### config.mk
export PLATFORM = ihp-sg13g2
export DESIGN_NAME = cpu_run_ctrl
export DESIGN_NICKNAME = d
export VERILOG_FILES = /design/src/rtl/cpu_run_ctrl.sv
export SDC_FILE = /design/constraint.sdc
export NUM_CORES = 1
export LEC_CHECK = 0
export ABC_AREA = 1
export BUFFER_PORTS_ARGS = -buffer_cell sg13g2_buf_4
export CORE_UTILIZATION = 50
export DETAILED_ROUTE_END_ITERATION = 10
export PLACE_DENSITY = 0.83
export SLEW_MARGIN = 5
export SYNTH_ARGS = -nofsm -noshare
export SYNTH_HDL_FRONTEND = slang
export SYNTH_SLANG_ARGS = --single-unit
### constraint.sdc
create_clock -name clk -period 2.6 [get_ports clk]
set_input_delay 0.52 -clock clk [delete_from_list [all_inputs] [get_ports clk]]
set_output_delay 0.52 -clock clk [all_outputs]
set_load 0.03 [all_outputs]
### src/rtl/cpu_run_ctrl.sv
// cpu_run_ctrl: steps a single-cycle RISC-V core one instruction at a time.
// After each step it waits for the datapath to settle, then captures pc/ins/wb
// as a trace record and hands it out on a valid/ready port.
// Ports:
//   clk, rst_n (async, active low)
//   start, entry_point, max_instr, abort : run control
//   int_o, entry_o, step_o               : core INT, entryPoint and clock-enable
//   pc_i, ins_i, wb_i                    : core state to trace
//   trace_valid/ready, trace_pc/ins/wb   : trace record port
//   busy, done, retired                  : run status
// Optional feature: `define HALT_ON_EBREAK_EN ends the run after an ebreak record.
module cpu_run_ctrl #(
  parameter int CNT_W      = 16,
  parameter int SETTLE_CYC = 2
) (
  input  logic             clk,
  input  logic             rst_n,
  input  logic             start,
  input  logic [31:0]      entry_point,
  input  logic [CNT_W-1:0] max_instr,
  input  logic             abort,
  output logic             int_o,
  output logic [31:0]      entry_o,
  output logic             step_o,
  input  logic [31:0]      pc_i,
  input  logic [31:0]      ins_i,
  input  logic [31:0]      wb_i,
  output logic             trace_valid,
  input  logic             trace_ready,
  output logic [31:0]      trace_pc,
  output logic [31:0]      trace_ins,
  output logic [31:0]      trace_wb,
  output logic             busy,
  output logic             done,
  output logic [CNT_W-1:0] retired
);

  typedef enum logic [2:0] {
    S_IDLE,
    S_LOAD,
    S_STEP,
    S_SETTLE,
    S_REPORT,
    S_DONE
  } state_e;

  localparam logic [7:0] SETTLE_INIT = 8'(SETTLE_CYC - 1);

  state_e           state_q, state_d;
  logic [31:0]      entry_q, entry_d;
  logic [CNT_W-1:0] max_q, max_d;
  logic [CNT_W-1:0] ret_q, ret_d;
  logic [7:0]       cnt_q, cnt_d;
  logic             first_q, first_d;
  logic             valid_q, valid_d;
  logic [31:0]      pc_q, pc_d;
  logic [31:0]      ins_q, ins_d;
  logic [31:0]      wb_q, wb_d;

  logic [CNT_W-1:0] ret_inc;
  logic             last;
  logic             is_ebreak;

  // Saturate so the count can never wrap past the run length.
  assign ret_inc = (ret_q == max_q) ? ret_q : ret_q + CNT_W'(1);
  assign last    = (ret_inc == max_q);

`ifdef HALT_ON_EBREAK_EN
  assign is_ebreak = (ins_q == 32'h0010_0073);
`else
  assign is_ebreak = 1'b0;
`endif

  always_comb begin
    state_d = state_q;
    entry_d = entry_q;
    max_d   = max_q;
    ret_d   = ret_q;
    cnt_d   = cnt_q;
    first_d = first_q;
    valid_d = valid_q;
    pc_d    = pc_q;
    ins_d   = ins_q;
    wb_d    = wb_q;
    int_o   = 1'b0;
    step_o  = 1'b0;

    unique case (state_q)
      S_IDLE: begin
        if (start) begin
          entry_d = entry_point;
          max_d   = max_instr;
          ret_d   = '0;
          first_d = 1'b1;
          state_d = (max_instr == '0) ? S_DONE : S_LOAD;
        end
      end
      S_LOAD: begin
        int_o   = 1'b1;
        state_d = abort ? S_DONE : S_STEP;
      end
      S_STEP: begin
        step_o = 1'b1;
        // INT stays up through the first step so the core loads entryPoint.
        int_o  = first_q;
        if (abort) begin
          state_d = S_DONE;
        end else begin
          first_d = 1'b0;
          cnt_d   = SETTLE_INIT;
          state_d = S_SETTLE;
        end
      end
      S_SETTLE: begin
        if (abort) begin
          state_d = S_DONE;
        end else if (cnt_q == 8'd0) begin
          pc_d    = pc_i;
          ins_d   = ins_i;
          wb_d    = wb_i;
          valid_d = 1'b1;
          state_d = S_REPORT;
        end else begin
          cnt_d = cnt_q - 8'd1;
        end
      end
      S_REPORT: begin
        // Abort wins over a same-cycle handshake: the record is dropped.
        if (abort) begin
          valid_d = 1'b0;
          state_d = S_DONE;
        end else if (trace_ready) begin
          valid_d = 1'b0;
          ret_d   = ret_inc;
          state_d = (last || is_ebreak) ? S_DONE : S_STEP;
        end
      end
      S_DONE: begin
        if (!start) state_d = S_IDLE;
      end
      default: state_d = S_IDLE;
    endcase
  end

  always_ff @(posedge clk or negedge rst_n) begin
    if (!rst_n) begin
      state_q <= S_IDLE;
      entry_q <= '0;
      max_q   <= '0;
      ret_q   <= '0;
      cnt_q   <= '0;
      first_q <= 1'b0;
      valid_q <= 1'b0;
      pc_q    <= '0;
      ins_q   <= '0;
      wb_q    <= '0;
    end else begin
      state_q <= state_d;
      entry_q <= entry_d;
      max_q   <= max_d;
      ret_q   <= ret_d;
      cnt_q   <= cnt_d;
      first_q <= first_d;
      valid_q <= valid_d;
      pc_q    <= pc_d;
      ins_q   <= ins_d;
      wb_q    <= wb_d;
    end
  end

  assign entry_o     = entry_q;
  assign trace_valid = valid_q;
  assign trace_pc    = pc_q;
  assign trace_ins   = ins_q;
  assign trace_wb    = wb_q;
  assign retired     = ret_q;
  assign done        = (state_q == S_DONE);
  assign busy        = (state_q != S_IDLE) && (state_q != S_DONE);

endmodule

Yosys cells after proc, flatten, opt, wreduce, memory -nomap -nowiden

Index checks and enable logic that the tools add are counted.

Multiplexer cells: 30
Reduce and logical (&&, ||, !) cells: 16
Bitwise gates (word level): 1
Eq/ne operators: 18
Add/sub/neg operators: 2

Operators by type and width:

| kind                                              | count |
|---|---|
| two-way mux 16 bit                                | 4 |
| == test 16 bit                                    | 2 |
| case mux 16 bit (2 select lines)                  | 1 |
| two-way mux 3 bit                                 | 10 |
| two-way mux 8 bit                                 | 3 |
| case mux 3 bit (6 select lines)                   | 1 |
| adder 16 x 1 -> 16 bit (second input constant)    | 1 |
| zero test 16 bit                                  | 1 |
| inequality test 2 bit (second input constant)     | 8 |
| case mux 8 bit (2 select lines)                   | 1 |
| AND reduction 4 bit                               | 4 |
| inequality test 3 bit (second input constant)     | 3 |
| zero test 8 bit                                   | 1 |
| nonzero test 2 bit                                | 4 |
| subtractor 8 x 1 -> 8 bit (second input constant) | 1 |
| two-way mux 1 bit                                 | 7 |
| == test 3 x 2 -> 1 bit (second input constant)    | 2 |
| == test 3 bit (second input constant)             | 2 |
| case mux 1 bit (2 select lines)                   | 3 |
| AND reduction 3 bit                               | 2 |
| == test 3 x 1 -> 1 bit (second input constant)    | 1 |
| zero test 3 bit                                   | 1 |
| nonzero test 3 bit                                | 1 |
| AND reduction 2 bit                               | 1 |
| other kinds (2)                                   | 2 |

Bits in registers: 173
Output and inout bits: 149
Input bits: 149

Depth between registers and ports, before layout

Gate-level depths: netlist of run 1.

Word-level depth: 7
Mapped depth: 24

Worst setup path after synthesis of run 1

No wires, ideal clock.

Kind: register -> register
From: register ret_q[0] (netlist: retired[0])
To: register state_q[2]
Slack: 0.696 ns
Path buffers: 1
Stages on the path, launching flop included: 17
Required time: 2.478 ns
Arrival time: 1.782 ns
Setup time: 0.122 ns
Cells stage by stage: dfrbpq_1 buf_8 and3_2 nand2_1 inv_2 nand4_1 nor3_2 nand3_1 nor2_2 nand2_2 nand2_2 nand2_2 a21oi_1 nand3_1 nand2_1 nand2_2 a21oi_2

Longest elaborated chain between the ends: 7

RTL lines:

| element                                                  | line | text |
|---|---|---|
| start, declared                                          | 52   | `logic [CNT_W-1:0] ret_q, ret_d;` |
| start signal, assigned                                   | 161  | `ret_q <= ret_d;` |
| adder 16 x 1 -> 16 bit or == test 16 bit (tied branches) | 65   | `assign ret_inc = (ret_q == max_q) ? ret_q : ret_q + CNT_W'(1);` |
| two-way mux 16 bit *                                     | 65   |  |
| == test 16 bit *                                         | 66   | `assign last = (ret_inc == max_q);` |
| two-way mux 3 bit *                                      | 135  | `state_d = (last \|\| is_ebreak) ? S_DONE : S_STEP;` |
| two-way mux 3 bit *                                      | 132  | `end else if (trace_ready) begin` |
| two-way mux 3 bit *                                      | 129  | `if (abort) begin` |
| case mux 3 bit (6 select lines) *                        | 88   | `unique case (state_q)` |
| end signal, assigned                                     | 158  | `state_q <= state_d;` |
| end, declared                                            | 49   | `state_e state_q, state_d;` |

Mark *: on every way between the ends. The rest lies on a longest branch, timed or not. The select of a mux whose other input is x is not followed.
A chain may end at the register's enable or synchronous reset.

Worst setup path after layout of run 1

From: register ret_q[12] (netlist: retired[12])
To: register state_q[2]

The elaborated chain is that of the path after synthesis.

==> impl_metrics.tcl, run 1 <==
set metrics [dict create \
    drive_above_1_share_pct 35.5 \
    initial_utilization_pct 51.3 \
    rsz0062_at_grt "no" \
    cp-start-kind "flop" \
    coreArea_um2 27000 \
    fmax_mhz 439 \
    fin_skew_ns 0.00784 \
    grt-ovfl-total 0 \
    grt_use_total_pct 10.9 \
    post_synth_num_cell_types 25 \
    drtPass1Iterations 4 \
    slew_headroom_pct 86.4 \
    syn_nets 794 \
    vias 6008 \
    max-clock-path-buffers 3 \
    die_height_um 201 \
    cts_tree "done" \
    slew_violations 0 \
    cp.arrival_ns 2.52 \
    hp-class "reg -> reg" \
    p_leak_nw 643 \
    row_count 43 \
    grt_max_degree 17 \
    num_antenna_cells 0 \
    synth_warnings 1 \
    syn_area_um2 13800 \
    drt_wl_total_um 34200 \
    layout.nets 1176 \
    powerDensity_nw_per_um2 583 \
    pin_count 298 \
    drt_iter0_drc 266 \
    root_buffer "buf_8" \
    die-area_um2 40600 \
    period_share_pct 87.6 \
    violations "max-fanout violations" \
    required_ns 2.85 \
    clk_pin_slew_ns 0.03 \
    yosysSeqAreaShare_pct 61.2 \
    numPortBuffers 297 \
    status "finished with violations" \
    cts.sinks 173 \
    ir_drop_uv 7540 \
    cts_resized 0 \
    viasPerCell 5.79 \
    tapCellCount 0 \
    cts-buffers-inserted 49 \
    synth_flop_cell "dfrbpq_1" \
    ant_nets 0 \
    grt_pass1_vias 6356 \
    die_x_um 201 \
    netlist_instances 645 \
    power_mw 11.6 \
    ys_ff_latch 173 \
    worst_pin_slew_ns 0.341 \
    cp_max_fo 7 \
    avgSynthCellArea_um2 21.5 \
    synth.most_common_cell "dfrbpq_1" \
    clock_latency_ns 0.37 \
    finalHoldViolCount 0 \
    synthTopCellsByArea "dfrbpq_1, mux2_1, nand2_1" \
    drv_fanout 1 \
    finalSetupViolCount 0 \
    drc 0 \
    utilization_pct 73.7 \
    grt_pass1_wl_um 48900 \
    postCtsSetupRepairBufs 0 \
    antenna_found_initial 0 \
    worst_setup_path_end_kind "flop" \
    synth_top_area_share_pct 61.2 \
    ys_top_cells_by_count "dfrbpq_1, mux2_1, nand2_1" \
    tns_ns 0 \
    htreeDepth 5 \
    reg2reg_slack_ns 0.32 \
    maxCapViolCount 0 \
    crit_type "reg -> reg" \
    synth_area_leader_cell "dfrbpq_1" \
    dpl.hpwl_um 27100 \
    cts_hold_buf 0 \
    layout_min_cycle_time_ns 2.28 \
    wire_per_inst_um 32.9 \
    routabilityCongestion 0.568 \
    fillers 1077 \
    area_growth_pct 43.8 \
]
[layout by cell type, fill, tap and decap left out, types with 8 or more instances in the layout]
master    synthesis  routed
buf_4             0     297
dfrbpq_1        173     173
mux2_1          136     136
inv_1            59      72
nand2_1          64      64
buf_1            21      56
nor2_1           43      43
buf_8             5      33
nand3_1          24      24
a21oi_1          24      24
o21ai_1          22      22
xnor2_1          17      17
buf_16            0      16
nor3_1           10      10
nand2_2           8       8
[worst max-delay path: stages (launching register included)]
cell and delay (ns):
dfrbpq_1 0.28, xor2_1 0.21, nor2_1 0.07, nand2_1 0.05
nor2_1 0.05, nand2_2 0.05, nand4_1 0.24, nor3_2 0.20
nand3_1 0.28, nor2_2 0.12, nand2_1 0.07, nand2_1 0.04
nand3_1 0.07, nor2_1 0.08, nand3_1 0.15, nand2_1 0.07
nand2_2 0.07, a21oi_2 0.06
[through the flow]
step	hold slack [ns]	instances	instance area, um^2	setup WS, ns
3_3_place_gp	0.273	976	18300	0.402
3_5_place_dp	0.277	976	18300	0.354
5_1_grt	0.299	1038	19900	0.0796
4_1_cts	0.284	1038	19900	0.336
6_report	0.284	1038	19900	0.323
2_1_floorplan	0.257	645	13800	0.696
[path summary, 6_finish.rpt]
path | cells past startpoint | startpoint | end
min reg2reg | 2 | cnt_q[7] | cnt_q[7]
max | 17 | retired[12] | state_q[2]
max in group asynchronous | 4 | rst_n | entry_o[13]
min | 2 | cnt_q[7] | cnt_q[7]
max reg2reg | 17 | retired[12] | state_q[2]
min in group asynchronous | 2 | rst_n | trace_wb[13]
[flip-flops by register name, indices dropped and copies added (netlist names)]
| register | cells |
|---|---|
| entry_o | 32 |
| trace_ins | 32 |
| trace_pc | 32 |
| trace_wb | 32 |
| max_q | 16 |
| retired | 16 |
| cnt_q | 8 |
| state_q | 3 |
| first_q | 1 |
| trace_valid | 1 |
[layer usage]
metal / global-route usage, % / vias to the layer above / wire [um]
Metal3: 16.1 / 115 / 13900
Metal4: 0.375 / 2 / 865
Metal5: 0 / - / 6
Metal2: 28.7 / 2801 / 19400
Metal1: - / 3090 / -
[report_power, final]
part           internal (mW)  switching (mW)
clock network           1.84           0.871
logic                   1.62            1.77
registers               5.05           0.442
[cell type report]
cell class                 instances  area [um^2]  share of cell area (%)
sequential                       173         8480                    42.6
multi-input combinational        385         4760                    23.9
timing repair buffer             357         4750                    23.9
clock buffer                      49         1500                    7.56
inverter                          61          336                    1.69
clock inverter                    13         70.8                   0.356
[cells by family (layout without fill, tap and decap cells)]
kind of cell              Yosys count  after routing  synth area share [%]
muxes                             136            136                  17.8
and+or+nand+nor                   167            167                  10.0
AOI/OAI and AO/OA                  58             58                  4.07
buffers and inverters              87            480                  4.38
xor gates and xnor gates           24             24                  2.52
DFF                               173            173                  61.2
(Power assumes the default switching activity.)
==> inputs of run 2 (changes only) <==
- PLACE_DENSITY: 0.83 -> 0.86
==> run 2 against run 1 <==
The run still ends with max-fanout violations unresolved. Clock skew is 0.00063 ns lower. Register-to-register slack gained 0.02 ns. First-iteration DRC count up 20%. Non-clock buffer count is 5 lower. Critical path depth rose by 5. Wire length is 3.4% lower. Sequential power about the same. Sequential cell count did not move. Maximum frequency grew 1.0%. Sequential share of layout area is 0.090 points higher. Utilization fell by 0.15 points.
==> impl_metrics.tcl, run 2 (synthesis gave the netlist of run 1 again) <==
set metrics [dict create \
    worst_pin_slew_ns 0.370 \
    status "finished with violations" \
    grt_max_degree 17 \
    worstRegToRegCells 22 \
    cts_tree "done" \
    rsz0062_at_grt "no" \
    p_int_mw 8.51 \
    num_antenna_cells 0 \
    numPortBuffers 297 \
    drc 0 \
    worst_setup_path_end_kind "flop" \
    fillers 1106 \
    finalSetupViolCount 0 \
    grt_pass1_wl_um 48500 \
    tns_ns 0 \
    startpoint "retired[15]" \
    pwr-share-clk_pct 23.4 \
    violations "max-fanout violations" \
    p_leak_nw 640 \
    ant_nets 0 \
    hp-class "reg -> reg" \
    coreArea_um2 27000 \
    cts_resized 0 \
    worstHoldStart "cnt_q[2]" \
    grt_pass1_vias 6328 \
    slew_violations 0 \
    slew_headroom_pct 85.3 \
    r2r-start "retired[15]" \
    wire_per_inst_um 32.0 \
    wl_metal3_um 13500 \
    finalHoldViolCount 0 \
    drt_wl_total_um 33000 \
    switchingPower_mw 3.06 \
    maxCapViolCount 0 \
    min_path_cells 1 \
    required_ns 2.84 \
    fin_skew_ns 0.00721 \
    viasPerCell 5.74 \
    area_growth_pct 43.5 \
    layout_min_cycle_time_ns 2.25 \
    ir_drop_uv 10800 \
    vias 5929 \
    swShare_pct 26.4 \
    die_height_um 201 \
    powerDensity_nw_per_um2 582 \
    seqPwrFrac_pct 47.4 \
    cts_hold_buf 0 \
    cts-buffers-inserted 49 \
    cp-start-kind "flop" \
    pin_count 298 \
    combinationalPowerShare_pct 29.3 \
    max-clock-path-buffers 3 \
    metal2Wirelength_um 18700 \
    fin_ws_ns 0.346 \
    final_common_cell "buf_4" \
    die-area_um2 40600 \
    drtPass1Iterations 4 \
    layout.nets 1171 \
    crit_type "reg -> reg" \
    wl_metal4_um 796 \
    drv_fanout 1 \
    drt_iter0_drc 320 \
    grt_use_total_pct 10.8 \
    grt-ovfl-total 0 \
    dpl.hpwl_um 26600 \
    cp_max_fo 8 \
    final_cell_mix "buf_4, dfrbpq_1, mux2_1" \
    routabilityCongestion 0.580 \
    pre_cts_ws_ns 0.411 \
    drive_above_1_share_pct 35.4 \
    period_share_pct 86.7 \
    antenna_found_initial 0 \
    postCtsSetupRepairBufs 0 \
    initial_utilization_pct 51.3 \
    tapCellCount 0 \
    power_mw 11.6 \
    fmax_mhz 444 \
    dp.cells 971 \
    cts.sinks 173 \
    clk_pin_slew_ns 0.03 \
    cp.arrival_ns 2.49 \
    instances_no_fill 1033 \
    die_x_um 201 \
    hold_ws_ns 0.286 \
    clock_latency_ns 0.37 \
    row_count 43 \
    root_buffer "buf_8" \
    htreeDepth 5 \
]
run 2: changes by cell type in the layout (fill, tap and decap cells not counted), sizes merged:
cell,previous run,this run
buf,406,401
run 2: worst max-delay path, stage by stage (launching register included):
cell	delay, ns
dfrbpq_1	0.22
xnor2_1	0.20
inv_1	0.14
nor2_1	0.08
nand2_1	0.06
nor2_1	0.08
nand2_2	0.08
buf_1	0.15
nand2_1	0.10
nand2_1	0.07
nand2_1	0.04
nand2_1	0.05
nor2_1	0.06
nand2_1	0.07
nor2_1	0.06
nand2_1	0.07
nor2_1	0.08
nand3_1	0.09
nor2_1	0.08
nand3_1	0.14
nand2_1	0.07
nand2_2	0.07
a21oi_2	0.06
run 2: path summary, 6_finish.rpt:
check,slack [ns],endpoint
max,0.35,state_q[2]
min,0.29,cnt_q[2]
max reg2reg,0.35,state_q[2]
min reg2reg,0.29,cnt_q[2]
max in group asynchronous,1.51,trace_pc[8]
min in group asynchronous,0.51,cnt_q[2]
run 2: stage by stage:
step                      cell area (um^2)  util, %
after floorplan                      13800        -
after global placement               18300     67.7
after detailed placement             18300     67.7
after CTS                            19900     73.6
after global routing                 19900     73.6
final                                19900     73.6
run 2: per-layer routing:
| layer | track usage [%] | vias up | part of all wire (%) |
|---|---|---|---|
| Metal1 | - | 3075 | - |
| Metal2 | 28.4 | 2740 | 57 |
| Metal3 | 15.9 | 112 | 41 |
| Metal4 | 0 | 2 | 2.4 |
| Metal5 | 0 | - | 0.021 |
run 2: layout make-up:
class	instances	area (um^2)	share of cell area, %
clock buffer	49	1500	7.57
clock inverter	13	70.8	0.356
inverter	61	336	1.69
multi-input combinational	385	4760	24.0
sequential	173	8480	42.7
timing repair buffer	352	4710	23.7
run 2: power by group through the flow:
stage / Sequential [mW] / Clock (mW) / Combinational, mW
floorplan: 6.12 / 0 / 1.17
global placement: 5.47 / 0 / 3.33
detailed placement: 5.50 / 0 / 3.38
CTS: 5.49 / 2.72 / 3.41
global route: 5.57 / 2.84 / 3.61
finish: 5.48 / 2.70 / 3.38
==> inputs of run 3 (changes only) <==
- ABC_AREA: 1 -> default
- GPL_ROUTABILITY_DRIVEN: default -> 0
- SETUP_SLACK_MARGIN: default -> 0.4
==> run 3 against run 2 <==
The run still ends with max-fanout violations unresolved. Clock skew up 0.0053 ns. Power fell by 4.9%. Final cell count down 2.1%. Sequential cell count did not move. Maximum frequency rose by 23%. Sequential power decreased by 5.7%. Wire length rose by 7.3%. Via count grew 3.4%. Count of clock-buffer cells in the layout unchanged. Largest power group unchanged.
==> impl_metrics.tcl, run 3 <==
set metrics [dict create \
    hp-class "reg -> reg" \
    switchingPower_mw 2.84 \
    ant_nets 0 \
    ir_drop_uv 20700 \
    synth_top_area_share_pct 60.0 \
    period_share_pct 70.5 \
    worstHoldStart "cnt_q[7]" \
    num_antenna_cells 0 \
    cts_tree "done" \
    cts.sinks 173 \
    finalHoldViolCount 0 \
    swShare_pct 25.8 \
    grt_use_total_pct 11.4 \
    worstRegToRegCells 8 \
    cp_max_fo 8 \
    maxCapViolCount 0 \
    reg2reg_to "state_q[1]" \
    yosysSeqAreaShare_pct 60.0 \
    wl_metal4_um 1110 \
    metal2Wirelength_um 19200 \
    status "finished with violations" \
    antenna_found_initial 0 \
    pin_count 298 \
    grt_pass1_wl_um 51900 \
    required_ns 2.85 \
    r2r-start "retired[2]" \
    synthTopCellsByArea "dfrbpq_1, mux2_1, o21ai_1" \
    utilization_pct 72.2 \
    grt-ovfl-total 0 \
    p_int_mw 8.16 \
    cts_hold_buf 0 \
    drt_iter0_drc 280 \
    ys_top_cells_by_count "dfrbpq_1, mux2_1, o21ai_1" \
    clock_latency_ns 0.38 \
    cts_resized 0 \
    avgSynthCellArea_um2 22.6 \
    cts-buffers-inserted 49 \
    fin_skew_ns 0.0125 \
    final_common_cell "buf_4" \
    tapCellCount 0 \
    grt_max_degree 17 \
    postCtsSetupRepairBufs 0 \
    cp.arrival_ns 2.08 \
    fillers 1094 \
    worst_pin_slew_ns 0.262 \
    crit_type "reg -> reg" \
    hold_ws_ns 0.273 \
    tns_ns 0 \
    drv_fanout 1 \
    combinationalPowerShare_pct 28.1 \
    syn_area_um2 14100 \
    hold_end "cnt_q[7]" \
    min_path_cells 1 \
    syn_nets 773 \
    initial_utilization_pct 50.7 \
    violations "max-fanout violations" \
    drt_wl_total_um 35400 \
    wire_per_inst_um 35.0 \
    powerDensity_nw_per_um2 547 \
    finalSetupViolCount 0 \
    max-clock-path-buffers 3 \
    row_count 44 \
    cp-start-kind "flop" \
    slew_violations 0 \
    final_cell_mix "buf_4, dfrbpq_1, mux2_1" \
    area_growth_pct 42.4 \
    ys_ff_latch 173 \
    rsz0062_at_grt "no" \
    pwr-share-clk_pct 24.9 \
    grt_pass1_vias 6323 \
    viasPerCell 6.06 \
    p_leak_nw 698 \
    drc 0 \
    die-area_um2 41200 \
    drive_above_1_share_pct 35.6 \
    clk_pin_slew_ns 0.03 \
    layout_min_cycle_time_ns 1.83 \
    synth.most_common_cell "dfrbpq_1" \
    post_synth_num_cell_types 35 \
    seqPwrFrac_pct 47.0 \
    synth_flop_cell "dfrbpq_1" \
    fmax_mhz 546 \
    root_buffer "buf_8" \
    synth_area_leader_cell "dfrbpq_1" \
    die_x_um 203 \
    reg2reg_slack_ns 0.77 \
    drtPass1Iterations 5 \
    synth_warnings 1 \
    vias 6131 \
    wl_metal3_um 15100 \
    netlist_instances 624 \
    coreArea_um2 27900 \
    numPortBuffers 297 \
    layout.nets 1149 \
    worst_setup_path_end_kind "flop" \
    htreeDepth 5 \
    die_height_um 203 \
    slew_headroom_pct 89.6 \
    dpl.hpwl_um 27000 \
]
[run 3: critical path: stages, from the launching register on]
cell and delay [ns]:
dfrbpq_1 0.24, xnor2_1 0.16, nand3b_1 0.18, nor4_2 0.16, buf_1 0.21, nand2_2 0.17
a221oi_1 0.17, nand4_1 0.25, a21o_1 0.17
[run 3: how the worst max path moves through the flow]
stage                     startpoint  cells past startpoint  slack, ns       endpoint
after detailed placement       abort                      7       0.80  trace_ins[20]
after floorplan                abort                      8       1.04   trace_pc[10]
final                     retired[2]                      8       0.77     state_q[1]
after global routing      state_q[0]                      9       0.63     retired[8]
after CTS                 retired[2]                      8       0.81     state_q[1]
after global placement         abort                      7       0.84  trace_ins[27]
[run 3: power groups by stage]
stage	clock network [mW]	registers [mW]	logic, mW
final	2.74	5.17	3.09
after global routing	2.88	5.23	3.28
after CTS	2.76	5.17	3.10
after detailed placement	0	5.18	3.06
after global placement	0	5.16	3.00
after floorplan	0	5.66	1.22
[run 3: metal layers]
metal	GRT usage, %	part of all wire, %
Metal2	29.4	54
Metal3	17.2	43
Metal4	0.271	3.1
Metal5	0	0
[run 3: kinds of logic (layout without fill, tap and decap cells)]
group | after synthesis | after routing | synth area share [%]
buffers and inverters | 50 | 437 | 3.28
and+or+nand+nor | 156 | 156 | 10.2
xor gates and xnor gates | 24 | 24 | 2.47
AOI/OAI and AO/OA | 76 | 76 | 5.38
muxes | 145 | 145 | 18.6
DFF | 173 | 173 | 60.0
[run 3: stage by stage]
stage / cell area, um^2 / cells / power [mW] / setup WS [ns]
2_1_floorplan: 14100 / 624 / 6.88 / 1.04
3_3_place_gp: 18500 / 949 / 8.17 / 0.837
3_5_place_dp: 18500 / 949 / 8.24 / 0.796
4_1_cts: 20100 / 1011 / 11.0 / 0.805
5_1_grt: 20100 / 1011 / 11.4 / 0.625
6_report: 20100 / 1011 / 11.0 / 0.768
[run 3: final cells by class]
class / instances / area (um^2) / area share, %
sequential: 173 / 8480 / 42.1
inverter: 11 / 59.9 / 0.298
clock buffer: 49 / 1500 / 7.48
multi-input combinational: 401 / 5180 / 25.8
clock inverter: 13 / 70.8 / 0.352
timing repair buffer: 364 / 4820 / 24.0
